### src/rtl/ahb_pkg.sv
// ==== ahb_pkg: AHB-Lite transfer encodings shared by the initiator ====
// ==== Rev 1.0 ====
`default_nettype none

package ahb_pkg;

   typedef enum logic [1:0] {
      HTRANS_IDLE   = 2'b00,
      HTRANS_NONSEQ = 2'b10
   } htrans_e;

   localparam logic [2:0] HSIZE_BYTE    = 3'b000;
   localparam logic [2:0] HSIZE_HALF    = 3'b001;
   localparam logic [2:0] HSIZE_WORD    = 3'b010;
   localparam logic [2:0] HBURST_SINGLE = 3'b000;
   localparam logic       HRESP_OKAY    = 1'b0;
   localparam logic       HRESP_ERROR   = 1'b1;

endpackage

`default_nettype wire

### src/rtl/ahb_master_watchdog.sv
// ==== ahb_master_watchdog: counts consecutive data-phase wait states, pulses on limit ====
// ==== Rev 1.0 ====
`default_nettype none

module ahb_master_watchdog #(
   parameter int TIMEOUT = 255
) (
   input  logic hclk,
   input  logic hresetn,
   input  logic active_i,
   input  logic stall_i,
   output logic expire_o
);

   logic [7:0] cnt_q;
   logic [7:0] cnt_d;

   always_comb begin
      expire_o = active_i && stall_i && (cnt_q == 8'(TIMEOUT - 1));
      cnt_d    = '0;
      // Restart after expiry so the next data phase gets a full budget.
      if (active_i && stall_i && !expire_o) begin
         cnt_d = cnt_q + 8'd1;
      end
   end

   always_ff @(posedge hclk or negedge hresetn) begin
      if (!hresetn) begin
         cnt_q <= '0;
      end else begin
         cnt_q <= cnt_d;
      end
   end

endmodule

`default_nettype wire

### src/rtl/ahb_master.sv
// ==== ahb_master: pipelined AHB-Lite initiator; AHB_MASTER_TIMEOUT_EN adds a wait-state watchdog ====
// ==== Rev 1.0 ====
`default_nettype none

module ahb_master
   import ahb_pkg::*;
#(
   parameter int ADDR_W  = 32,
   parameter int DATA_W  = 32,
   parameter int TIMEOUT = 255
) (
   input  logic              hclk,
   input  logic              hresetn,
   input  logic              cmd_valid,
   output logic              cmd_ready,
   input  logic              cmd_write,
   input  logic [ADDR_W-1:0] cmd_addr,
   input  logic [2:0]        cmd_size,
   input  logic [DATA_W-1:0] cmd_wdata,
   output logic              rsp_valid,
   output logic [DATA_W-1:0] rsp_rdata,
   output logic              rsp_err,
   output logic [ADDR_W-1:0] haddr,
   output logic [1:0]        htrans,
   output logic              hwrite,
   output logic [2:0]        hsize,
   output logic [2:0]        hburst,
   output logic [DATA_W-1:0] hwdata,
   input  logic [DATA_W-1:0] hrdata,
   input  logic              hready,
   input  logic              hresp
);

   logic              a_valid_q, a_valid_d;
   logic [ADDR_W-1:0] a_addr_q,  a_addr_d;
   logic              a_write_q, a_write_d;
   logic [2:0]        a_size_q,  a_size_d;
   logic [DATA_W-1:0] a_wdata_q, a_wdata_d;
   logic              d_valid_q, d_valid_d;
   logic              d_write_q, d_write_d;
   logic [DATA_W-1:0] d_wdata_q, d_wdata_d;
   logic              cancel_q,  cancel_d;
   logic              rsp_valid_q, rsp_valid_d;
   logic [DATA_W-1:0] rsp_rdata_q, rsp_rdata_d;
   logic              rsp_err_q,   rsp_err_d;

   logic accept;
   logic a_fire;
   logic d_done;
   logic expire;

`ifdef AHB_MASTER_TIMEOUT_EN
   ahb_master_watchdog #(
      .TIMEOUT (TIMEOUT)
   ) u_watchdog (
      .hclk     (hclk),
      .hresetn  (hresetn),
      .active_i (d_valid_q),
      .stall_i  (!hready),
      .expire_o (expire)
   );
`else
   assign expire = 1'b0;
`endif

   // cancel_q blanks the pending address phase for one cycle after an
   // ERROR first cycle or a local timeout; the command stays in A.
   assign cmd_ready = hready && !cancel_q;
   assign htrans    = (a_valid_q && !cancel_q) ? HTRANS_NONSEQ : HTRANS_IDLE;
   assign haddr     = a_addr_q;
   assign hwrite    = a_write_q;
   assign hsize     = a_size_q;
   assign hburst    = HBURST_SINGLE;
   assign hwdata    = d_wdata_q;
   assign rsp_valid = rsp_valid_q;
   assign rsp_rdata = rsp_rdata_q;
   assign rsp_err   = rsp_err_q;

   always_comb begin
      accept      = cmd_valid && cmd_ready;
      a_fire      = a_valid_q && !cancel_q && hready;
      d_done      = d_valid_q && hready;

      a_valid_d   = a_valid_q;
      a_addr_d    = a_addr_q;
      a_write_d   = a_write_q;
      a_size_d    = a_size_q;
      a_wdata_d   = a_wdata_q;
      d_valid_d   = d_valid_q;
      d_write_d   = d_write_q;
      d_wdata_d   = d_wdata_q;
      rsp_rdata_d = rsp_rdata_q;

      if (accept) begin
         a_valid_d = 1'b1;
         a_addr_d  = cmd_addr;
         a_write_d = cmd_write;
         a_size_d  = cmd_size;
         a_wdata_d = cmd_wdata;
      end else if (a_fire) begin
         a_valid_d = 1'b0;
      end

      if (a_fire) begin
         d_valid_d = 1'b1;
         d_write_d = a_write_q;
         d_wdata_d = a_wdata_q;
      end else if (d_done || expire) begin
         d_valid_d = 1'b0;
      end

      rsp_valid_d = d_done || expire;
      rsp_err_d   = (d_done && (hresp == HRESP_ERROR)) || expire;
      if (d_done) begin
         rsp_rdata_d = d_write_q ? '0 : hrdata;
      end else if (expire) begin
         rsp_rdata_d = '0;
      end

      cancel_d = (d_valid_q && (hresp == HRESP_ERROR) && !hready) || expire;
   end

   always_ff @(posedge hclk or negedge hresetn) begin
      if (!hresetn) begin
         a_valid_q   <= 1'b0;
         a_addr_q    <= '0;
         a_write_q   <= 1'b0;
         a_size_q    <= '0;
         a_wdata_q   <= '0;
         d_valid_q   <= 1'b0;
         d_write_q   <= 1'b0;
         d_wdata_q   <= '0;
         cancel_q    <= 1'b0;
         rsp_valid_q <= 1'b0;
         rsp_rdata_q <= '0;
         rsp_err_q   <= 1'b0;
      end else begin
         a_valid_q   <= a_valid_d;
         a_addr_q    <= a_addr_d;
         a_write_q   <= a_write_d;
         a_size_q    <= a_size_d;
         a_wdata_q   <= a_wdata_d;
         d_valid_q   <= d_valid_d;
         d_write_q   <= d_write_d;
         d_wdata_q   <= d_wdata_d;
         cancel_q    <= cancel_d;
         rsp_valid_q <= rsp_valid_d;
         rsp_rdata_q <= rsp_rdata_d;
         rsp_err_q   <= rsp_err_d;
      end
   end

endmodule

`default_nettype wire

### config.mk
export PLATFORM = asap7
export DESIGN_NAME = ahb_master
export DESIGN_NICKNAME = d
export VERILOG_FILES = /design/src/rtl/ahb_pkg.sv /design/src/rtl/ahb_master_watchdog.sv /design/src/rtl/ahb_master.sv
export SDC_FILE = /design/constraint.sdc
export NUM_CORES = 1
export LEC_CHECK = 0
export ABC_AREA = 1
export BUFFER_PORTS_ARGS = -buffer_cell BUFx2_ASAP7_75t_R
export CORE_MARGIN = 1
export CORE_UTILIZATION = 30
export CORNER = BC
export CTS_BUF_LIST = BUFx4_ASAP7_75t_R BUFx8_ASAP7_75t_R
export CTS_CLUSTER_DIAMETER = 40
export DETAILED_ROUTE_END_ITERATION = 10
export PLACE_DENSITY = 0.54
export RECOVER_POWER = 50
export SYNTH_ARGS = -nofsm -noshare
export SYNTH_HDL_FRONTEND = slang
export SYNTH_SLANG_ARGS = --single-unit
### constraint.sdc
# times in ps, capacitances in fF
create_clock -name hclk -period 170 [get_ports hclk]
set_input_delay 42.5 -clock hclk [delete_from_list [all_inputs] [get_ports hclk]]
set_output_delay 42.5 -clock hclk [all_outputs]
set_load 2 [all_outputs]
==> metrics.cfg, run 1 <==
[run_status]
outcome=finished, violations left
violations=negative setup slack

[global_routing]
track_usage_pct=7.384
overflow=0
grt_pass1_wl_um=3841
grt_pass1_vias=7749
grt_start_max_net_pins=53

[clock_network]
numCtsBuffers=17
clock_path_buffers=2
cts_root_buf=BUFx4
clk_pin_slew_worst_paths_ps=14
cts_num_sinks=138
cts_tree=done
htree_levels=4
clk-insertion-delay-late_ps=59

[place]
hpwl_um=1615
port_buffers=208
dp_cells=1163
dpl_cell_area_um2=124.7
gp_congestion=0.5401

[worst_hold_path]
holdPathStages=4
min-delay-start=cmd_addr[29]
hold_end=haddr[29]$_DFFE_PN0P_
holdCritPathClass=primary input to flop

[pwr]
power.leakage_uw=0.07116
power_uw=4574
ir_worst_vdd_v=0.008577
p_per_area_nw_per_um2=30000

[critical_path]
r2r-start=cancel_q$_DFF_PN0_
crit_type=flop to output pin
end_kind=output pin
r2r_slack_ps=2
critPathMaxFanout=3
crit_path_start_kind=flop
crit_arrival_ps=142
required_ps=128
r2r-end=a_wdata_q[26]$_DFFE_PN0P_
r2r_cells=6

[sta]
final-hold-violation-count=0
fmax_mhz=5434
slew_viol_final=0
rsz0062_at_grt=true
setup_viol=4
tightest_slew_ps=114.4
post-route-min-period_ps=184.0
fin_ws_ps=-14.02
finalClockSkew_ps=3.831
tns_ps=-30.76
slew_headroom_pct=64.25
fin_crit_sh_pct=108.2

[die]
initial_core_util_pct=30.35
io_pins=213
dieArea_um2=408.9
rows=67
chipHeight_um=20.22
die_x_um=20.22
core_um2=328.2

[route]
drtAntennaViolNets=0
remaining_drc_errors=0
first_iter_violations=116
wl_per_cell_um=1.689
drtPass1Iterations=3
dr_total_vias=8011
viasPerCell=5.536
drt-total-wl_um=2444

[synth]
synth_seq_area_share_pct=52.52
synthTopCellsByArea=DFFASRHQNx1, OAI21x1, INVx1
yosysTopAreaCellShare_pct=52.52
yosys_register_bits=138
synthesis.area_um2=99.61
synth.distinct_cells=14
synth.largest_area_cell=DFFASRHQNx1
yosys_warnings=1
syn_inst=704
postSynthAreaPerCell_um2=0.1415

[finish]
syn_to_final_growth_pct=53.04
drive_gt1_share_pct=43.11
design_area_um2=152.4
layout.nets=1405
final_common_cell=BUFx3
final_cells=1447
nFillCells=1688
n_antenna_cell=0
final_cell_mix=BUFx3, OAI21x1, BUFx2

[run]
max-cap-violations=0

layer usage:
| layer | vias to the layer above | routed length, um | GRT usage, % |
|---|---|---|---|
| M6 | 0 | 0 | 0 |
| M5 | 0 | 66 | 1.905 |
| M4 | 77 | 277 | 3.298 |
| M2 | 4331 | 1005 | 17.42 |
| M3 | 450 | 1095 | 13.70 |
| M1 | 3153 | - | - |
| M7 | - | 0 | 0 |
through the flow:
step                      setup slack, ps  utilization, %  hold WS (ps)
final                              -14.02           46.45         5.321
after global routing               -22.17           46.45      0.003546
after CTS                          -20.03           44.75         2.049
after floorplan                     22.66               -         25.60
after detailed placement            2.410           38.00         37.57
after global placement              8.327           38.00         37.32
cells in the mapped netlist, drive strengths merged:
cell and count:
TIELO 1, TIEHI 1, OAI21 236, AND3 2
DFFASRHQN 138, INV 208, NAND2 68, BUF 48
AND2 2
cell families after synthesis:
family	after synthesis	share of synthesized area [%]
AO/OA/AOI/OAI	236	27.63
buffers and inverters	256	13.26
flip-flops	138	52.52
other	2	0.08782
AND/OR/NAND/NOR	72	6.499
layout make-up:
type                       instances  area [um2]  share of cell area, %
sequential                       138       52.31                  34.32
timing repair buffer             485       41.68                  27.34
multi-input combinational        308       34.12                  22.38
inverter                         208       9.725                  6.379
tie                              142       6.211                  4.074
tap                              134       3.907                  2.563
clock buffer                      22       3.703                  2.429
clock inverter                    10      0.7873                 0.5165
where the power goes:
part | switching (uW) | internal [uW] | total [uW]
clock network | 497 | 590 | 1090
registers | 118 | 1360 | 1470
logic | 994 | 1020 | 2010
total | 1610 | 2960 | 4570
how the worst max path moves through the flow:
stage	from	to	slack, ps	cells past startpoint
finish	cancel_q$_DFF_PN0_	htrans[1]	-14	2
global route	cancel_q$_DFF_PN0_	htrans[1]	-22	2
CTS	a_valid_q$_DFFE_PN0P_	htrans[1]	-20	3
detailed placement	hready	haddr[5]$_DFFE_PN0P_	2	5
global placement	hready	haddr[8]$_DFFE_PN0P_	8	5
floorplan	hready	rsp_rdata[0]$_DFFE_PN0P_	23	6
critical path, stage by stage, from the launching register on:
cell         delay [ps]
DFFASRHQNx1          49
AND2x2               21
BUFx6f               12
registers in the layout, summed over array words and instances (netlist names):
name / count
hwdata: 32
rsp_rdata: 32
hwrite: 1
a_wdata_q: 32
d_write_q: 1
rsp_err: 1
cancel_q: 1
rsp_valid: 1
d_valid_q: 1
haddr: 32
a_valid_q: 1
hsize: 3
what timing repair did:
action / CTS / global route
hold buffers: 105 / 2
endpoints found under the hold margin: 117 / 2
resized for setup: 115 / 40
pin swaps: 1 / 3
endpoints found under the setup margin: 102 / 115
gates cloned: 0 / 2
setup buffers: 94 / 50
Note: power is estimated with default switching activity, not from simulation.
==> run 2: changes to the inputs <==
Settings changed: ABC_AREA 1 to unset, PLACE_DENSITY 0.54 to 0.55.
==> run 2 against run 1 <==
The run still ends with negative setup slack unresolved. Core utilization down 2.2 points. Sequential power up 3%. Die area down 11%. Cell count down 18%. Combinational power down 29%. Area after synthesis down 12%. Critical endpoint unchanged. Largest cell class unchanged. Largest power group is now sequential cells. Highest routed layer unchanged.
==> metrics.cfg, run 2 <==
[run_status]
outcome=finished, violations left
violations=negative setup slack

[synth]
synth-xor-area-share_pct=0
yosysMostFrequentCell=DFFASRHQNx1
synthTopCellsByArea=DFFASRHQNx1, AO21x1, NOR2x1
yosys.area_share.adder_pct=0
synth.largest_area_cell=DFFASRHQNx1
syn_inst=564
async_flop_share_pct=100.0
synth_seq_area_share_pct=59.70
synthTopCellsByCount=DFFASRHQNx1, INVx1, AO21x1, NOR2x1
synth.distinct_cells=21
yosysTopAreaCellShare_pct=59.70
synth_simple_gate_area_share_pct=11.48
synth_comb_area_leader=compound AO/OA/AOI/OAI gates
synth_compound_area_share_pct=18.60
ys_dominant_reg_cell=DFFASRHQNx1
yosys_warnings=1
postSynthAreaPerCell_um2=0.1554
synthesis.area_um2=87.63
yosys_register_bits=138

[critical_path]
required_ps=128
cp-endpoint=htrans[1]
r2r-start=cancel_q$_DFF_PN0_
critPathBufInv=1
end_kind=output pin
cp_top_family=flip-flops
crit_type=flop to output pin
slowest_delay_ps=52
path_cells=AND2x2 -> BUFx6f
slowest_stage=DFFASRHQNx1
crit_arrival_ps=145
crit_start=cancel_q$_DFF_PN0_
cp.depth=2
critPathMaxFanout=3
crit_path_start_kind=flop
r2r-end=haddr[23]$_DFFE_PN0P_
r2r_cells=5
r2r_slack_ps=-3

[place]
hpwl_um=1486
dp_cells=1028
gp_congestion=0.5391
port_buffers=208

[sta]
tightest_slew_ps=112.2
finalClockSkew_ps=3.795
fin_hold_ws_ps=6.089
slew_headroom_pct=64.95
fmax_mhz=5327
final-hold-violation-count=0
fin_crit_sh_pct=110.4
post-route-min-period_ps=187.7
slew_viol_final=0
setup_viol=23
rsz0062_at_grt=true
fin_ws_ps=-17.73

[pwr]
p_per_area_nw_per_um2=30830
ir_worst_vdd_v=0.007591
power_uw=3963
power.leakage_uw=0.06029

[die]
initial_core_util_pct=30.19
chipHeight_um=19.09
dieArea_um2=364.4
io_pins=213
core_um2=290.3
die_x_um=19.09
rows=63

[finish]
nFillCells=1477
final_common_cell=BUFx2
final_cell_mix=BUFx2, BUFx3, DFFASRHQNx1, TIEHIx1, INVx1
register_area_um2=52.31
multi_input_area_um2=26.48
syn_to_final_growth_pct=46.67
drive_gt1_share_pct=42.47
final_cells=1188
n_antenna_cell=0
layout.nets=1154

[clock_network]
numCtsBuffers=17
cts_root_buf=BUFx4
cts_tree=done
htree_levels=4
clock_path_buffers=2
clk-insertion-delay-late_ps=58
clk_pin_slew_worst_paths_ps=13
cts_num_sinks=138

[global_routing]
grt_pass1_vias=6524
use_m2_pct=15.79
overflow=0
grt_use_m3_pct=13.21
grt_busiest_layer=M2
grt_start_max_net_pins=34
m4_usage_pct=3.365
track_usage_pct=7.074
grt_pass1_wl_um=3267

[route]
viasPerCell=5.772
drt-total-wl_um=2122
wl_per_cell_um=1.786
drtAntennaViolNets=0
drtPass1Iterations=3
remaining_drc_errors=0
first_iter_violations=171
dr_total_vias=6857

[worst_hold_path]
holdPathStages=3
holdCritPathClass=primary input to flop

[run]
max-cap-violations=0

-- run 2: cell count changes after synthesis, sizes merged, moves of 33 or more --
cell and delta:
NOR2 +69, NAND2 -66, AOI21 +33, AO21 +102, OAI21 -236, OA21 +33
INV -101
-- run 2: what timing repair did --
| item | 4_1_cts | 5_1_grt |
|---|---|---|
| setup buffers | 33 | 24 |
| hold buffers | 70 | 0 |
| hold endpoints to repair | 90 | 0 |
| pin swaps | 1 | 3 |
| setup endpoints to repair | 81 | 136 |
| gates cloned | 0 | 1 |
| resized for setup | 75 | 41 |
-- run 2: logic make-up after synthesis --
kind of cell | after synthesis
AO/OA/AOI/OAI | 168
buffers and inverters | 149
flip-flops | 138
other | 2
AND/OR/NAND/NOR | 107
-- run 2: final cells by class --
type / count / area share (%)
repair buffers: 368 / 24.10
clock inverters: 12 / 0.7033
flip-flops and latches: 138 / 40.70
multi-input cells: 275 / 20.60
clock buffers: 20 / 2.552
inverters: 107 / 3.653
well taps: 126 / 2.859
tie cells: 142 / 4.833
-- run 2: worst min-delay path by stage --
stage,start,to,slack (ps)
floorplan,hresetn,a_valid_q$_DFFE_PN0P_,26
global placement,a_wdata_q[3]$_DFFE_PN0P_,hwdata[3]$_DFFE_PN0P_,40
detailed placement,a_wdata_q[3]$_DFFE_PN0P_,hwdata[3]$_DFFE_PN0P_,40
CTS,cmd_addr[30],haddr[30]$_DFFE_PN0P_,2
global route,hrdata[4],rsp_rdata[4]$_DFFE_PN0P_,1
finish,hrdata[15],rsp_rdata[15]$_DFFE_PN0P_,6
-- run 2: report_power, final --
group | switching, uW | leakage [uW] | internal, uW | total, uW
sequential | 149 | 0.0158 | 1360 | 1510
clock | 494 | 0.00344 | 529 | 1020
combinational | 644 | 0.0411 | 783 | 1430
total | 1290 | 0.0603 | 2680 | 3960
-- run 2: routing by layer --
metal  routed length [um]  vias up
M5                    108        0
M2                    812     3697
M6                      0        0
M3                    971      421
M7                      0        -
M1                      -     2615
M4                    230      124
-- run 2: worst min-delay path, delay by kind of cell --
family / cells / cell delay, ps
AOI/OAI and AO/OA: 1 / 12
buffers and inverters: 1 / 10
and+or+nand+nor: 1 / 11
-- run 2: stage by stage --
stage | cell area (um2) | setup TNS, ps | setup slack [ps] | util (%)
after global routing | 128.5 | -639.8 | -25.82 | 44.28
final | 128.5 | -59.98 | -17.73 | 44.28
after detailed placement | 112.1 | 0 | 6.432 | 38.64
after CTS | 125.4 | -267.3 | -24.45 | 43.21
after floorplan | 93.75 | 0 | 16.29 | -
after global placement | 112.1 | 0 | 6.985 | 38.64
==> run 3: changes to the inputs <==
Settings changed: ABC_AREA set to 1, PLACE_DENSITY 0.55 to 0.54.
Clock period 170 ps to 180 ps, I/O delays scaled along.
==> run 3 against run 2 <==
The run still ends with negative setup slack unresolved. Worst setup slack better by 8.8 ps. Clock skew up 1.3 ps. Via count rose by 9.5%. Cell count rose by 12%.
==> metrics.cfg, run 3 (synthesis results as in run 1) <==
[run_status]
outcome=finished, violations left
violations=negative setup slack

[critical_path]
r2r_slack_ps=14
crit_path_start_kind=flop
crit_start=cancel_q$_DFF_PN0_
critPathMaxFanout=3
path_cells=AND2x4 -> BUFx6f
slowest_delay_ps=51
slowest_stage=DFFASRHQNx1
r2r-end=hwdata[14]$_DFFE_PN0P_
cp-endpoint=cmd_ready
r2r_cells=5
r2r-start=cancel_q$_DFF_PN0_
crit_arrival_ps=144
end_kind=output pin
crit_type=flop to output pin
required_ps=135

[sta]
fin_crit_sh_pct=105.0
fin_hold_ws_ps=6.381
rsz0062_at_grt=true
final-hold-violation-count=0
post-route-min-period_ps=188.9
setup_viol=2
fmax_mhz=5293
tightest_slew_ps=119.0
finalClockSkew_ps=5.059
slew_viol_final=0
fin_ws_ps=-8.924
slew_headroom_pct=62.83

[global_routing]
grt_pass1_vias=7203
grt_start_max_net_pins=52
overflow=0
grt_pass1_wl_um=3660
track_usage_pct=7.018

[place]
gp_congestion=0.5423
hpwl_um=1613
post-place-ws_ps=16.27
dpl_cell_area_um2=124.1
dp_cells=1163
port_buffers=208

[clock_network]
cts_root_buf=BUFx4
numCtsBuffers=17
cts_num_sinks=138
clk-insertion-delay-late_ps=59
clk_pin_slew_worst_paths_ps=14
cts_tree=done
clock_path_buffers=2
htree_levels=4

[pwr]
ir_worst_vdd_v=0.007164
power.leakage_uw=0.06018
p_per_area_nw_per_um2=27810

[route]
viasPerCell=5.626
wl_per_cell_um=1.724
drt-total-wl_um=2301
dr_total_vias=7511
first_iter_violations=154
drtPass1Iterations=2
drtAntennaViolNets=0
remaining_drc_errors=0

[worst_hold_path]
holdCritPathClass=primary input to flop

[finish]
n_antenna_cell=0
final_cell_mix=BUFx2, OAI21x1, INVx1
final_util_pct=42.70
design_area_um2=140.2
syn_to_final_growth_pct=40.71
multi_input_area_um2=34.18
drive_gt1_share_pct=38.22
nFillCells=1713
final_common_cell=BUFx2
register_area_um2=52.31
final_cells=1335
layout.nets=1293

[run]
max-cap-violations=0

[die]
io_pins=213
dieArea_um2=408.9
chipHeight_um=20.22
rows=67
die_x_um=20.22
initial_core_util_pct=30.35
core_um2=328.2

[run 3: cell types whose count changed in the layout (fill, tap and decap cells not counted), sizes merged]
cell / before / now
AND4: 32 / 0
BUF: 388 / 396
AOI21: 33 / 0
AND2: 1 / 2
NAND2: 2 / 68
OAI21: 0 / 236
INV: 119 / 217
AO21: 102 / 0
AND3: 3 / 2
OA21: 33 / 0
NOR2: 69 / 0
[run 3: worst max-delay path, delay by kind of cell, from the launching register on]
family	cells	cell delay, ps
and+or+nand+nor	1	21
buffers and inverters	1	13
DFF	1	51
[run 3: worst min path at each step]
| stage | start | endpoint | slack [ps] | cells past startpoint |
|---|---|---|---|---|
| finish | cmd_addr[10] | haddr[10]$_DFFE_PN0P_ | 6 | 4 |
| global route | cmd_size[0] | hsize[0]$_DFFE_PN0P_ | 2 | 4 |
| floorplan | hresetn | a_valid_q$_DFFE_PN0P_ | 28 | 0 |
| detailed placement | a_wdata_q[18]$_DFFE_PN0P_ | hwdata[18]$_DFFE_PN0P_ | 37 | 1 |
| global placement | a_wdata_q[14]$_DFFE_PN0P_ | hwdata[14]$_DFFE_PN0P_ | 37 | 1 |
| CTS | cmd_size[1] | hsize[1]$_DFFE_PN0P_ | 2 | 4 |
[run 3: report_power, final]
group / leakage (uW) / internal, uW / switching, uW / total (uW)
Sequential: 0.0155 / 1280 / 113 / 1390
Clock: 0.00389 / 581 / 471 / 1050
Combinational: 0.0407 / 597 / 855 / 1450
[run 3: cell type report]
class / instances / area share, %
Clock buffer: 23 / 2.767
Clock inverter: 9 / 0.5305
Multi-Input combinational cell: 308 / 24.38
Tie cell: 142 / 4.431
Tap cell: 134 / 2.788
Timing Repair Buffer: 373 / 20.78
Sequential cell: 138 / 37.32
Inverter: 208 / 6.991
[run 3: per-stage QoR]
step | TNS, ps | power, uW
6_report | -17.24 | 3898
4_1_cts | -37.91 | 3844
2_1_floorplan | 0 | 2320
3_3_place_gp | 0 | 2722
3_5_place_dp | 0 | 2729
5_1_grt | -34.29 | 4049
[run 3: layer usage]
layer	up-vias	wire, um	track usage (%)
M5	0	62	1.825
M3	405	1008	12.47
M2	4095	974	16.87
M6	0	0	0
M1	2929	-	-
M4	82	255	3.517
M7	-	0	0
[run 3: repair_timing]
item | 4_1_cts | 5_1_grt
endpoints found under the setup margin | 7 | 56
cloned | 0 | 0
resized for setup | 10 | 48
hold endpoints to repair | 120 | 0
pin swaps | 2 | 1
setup buffers | 3 | 32
hold buffers | 105 | 0
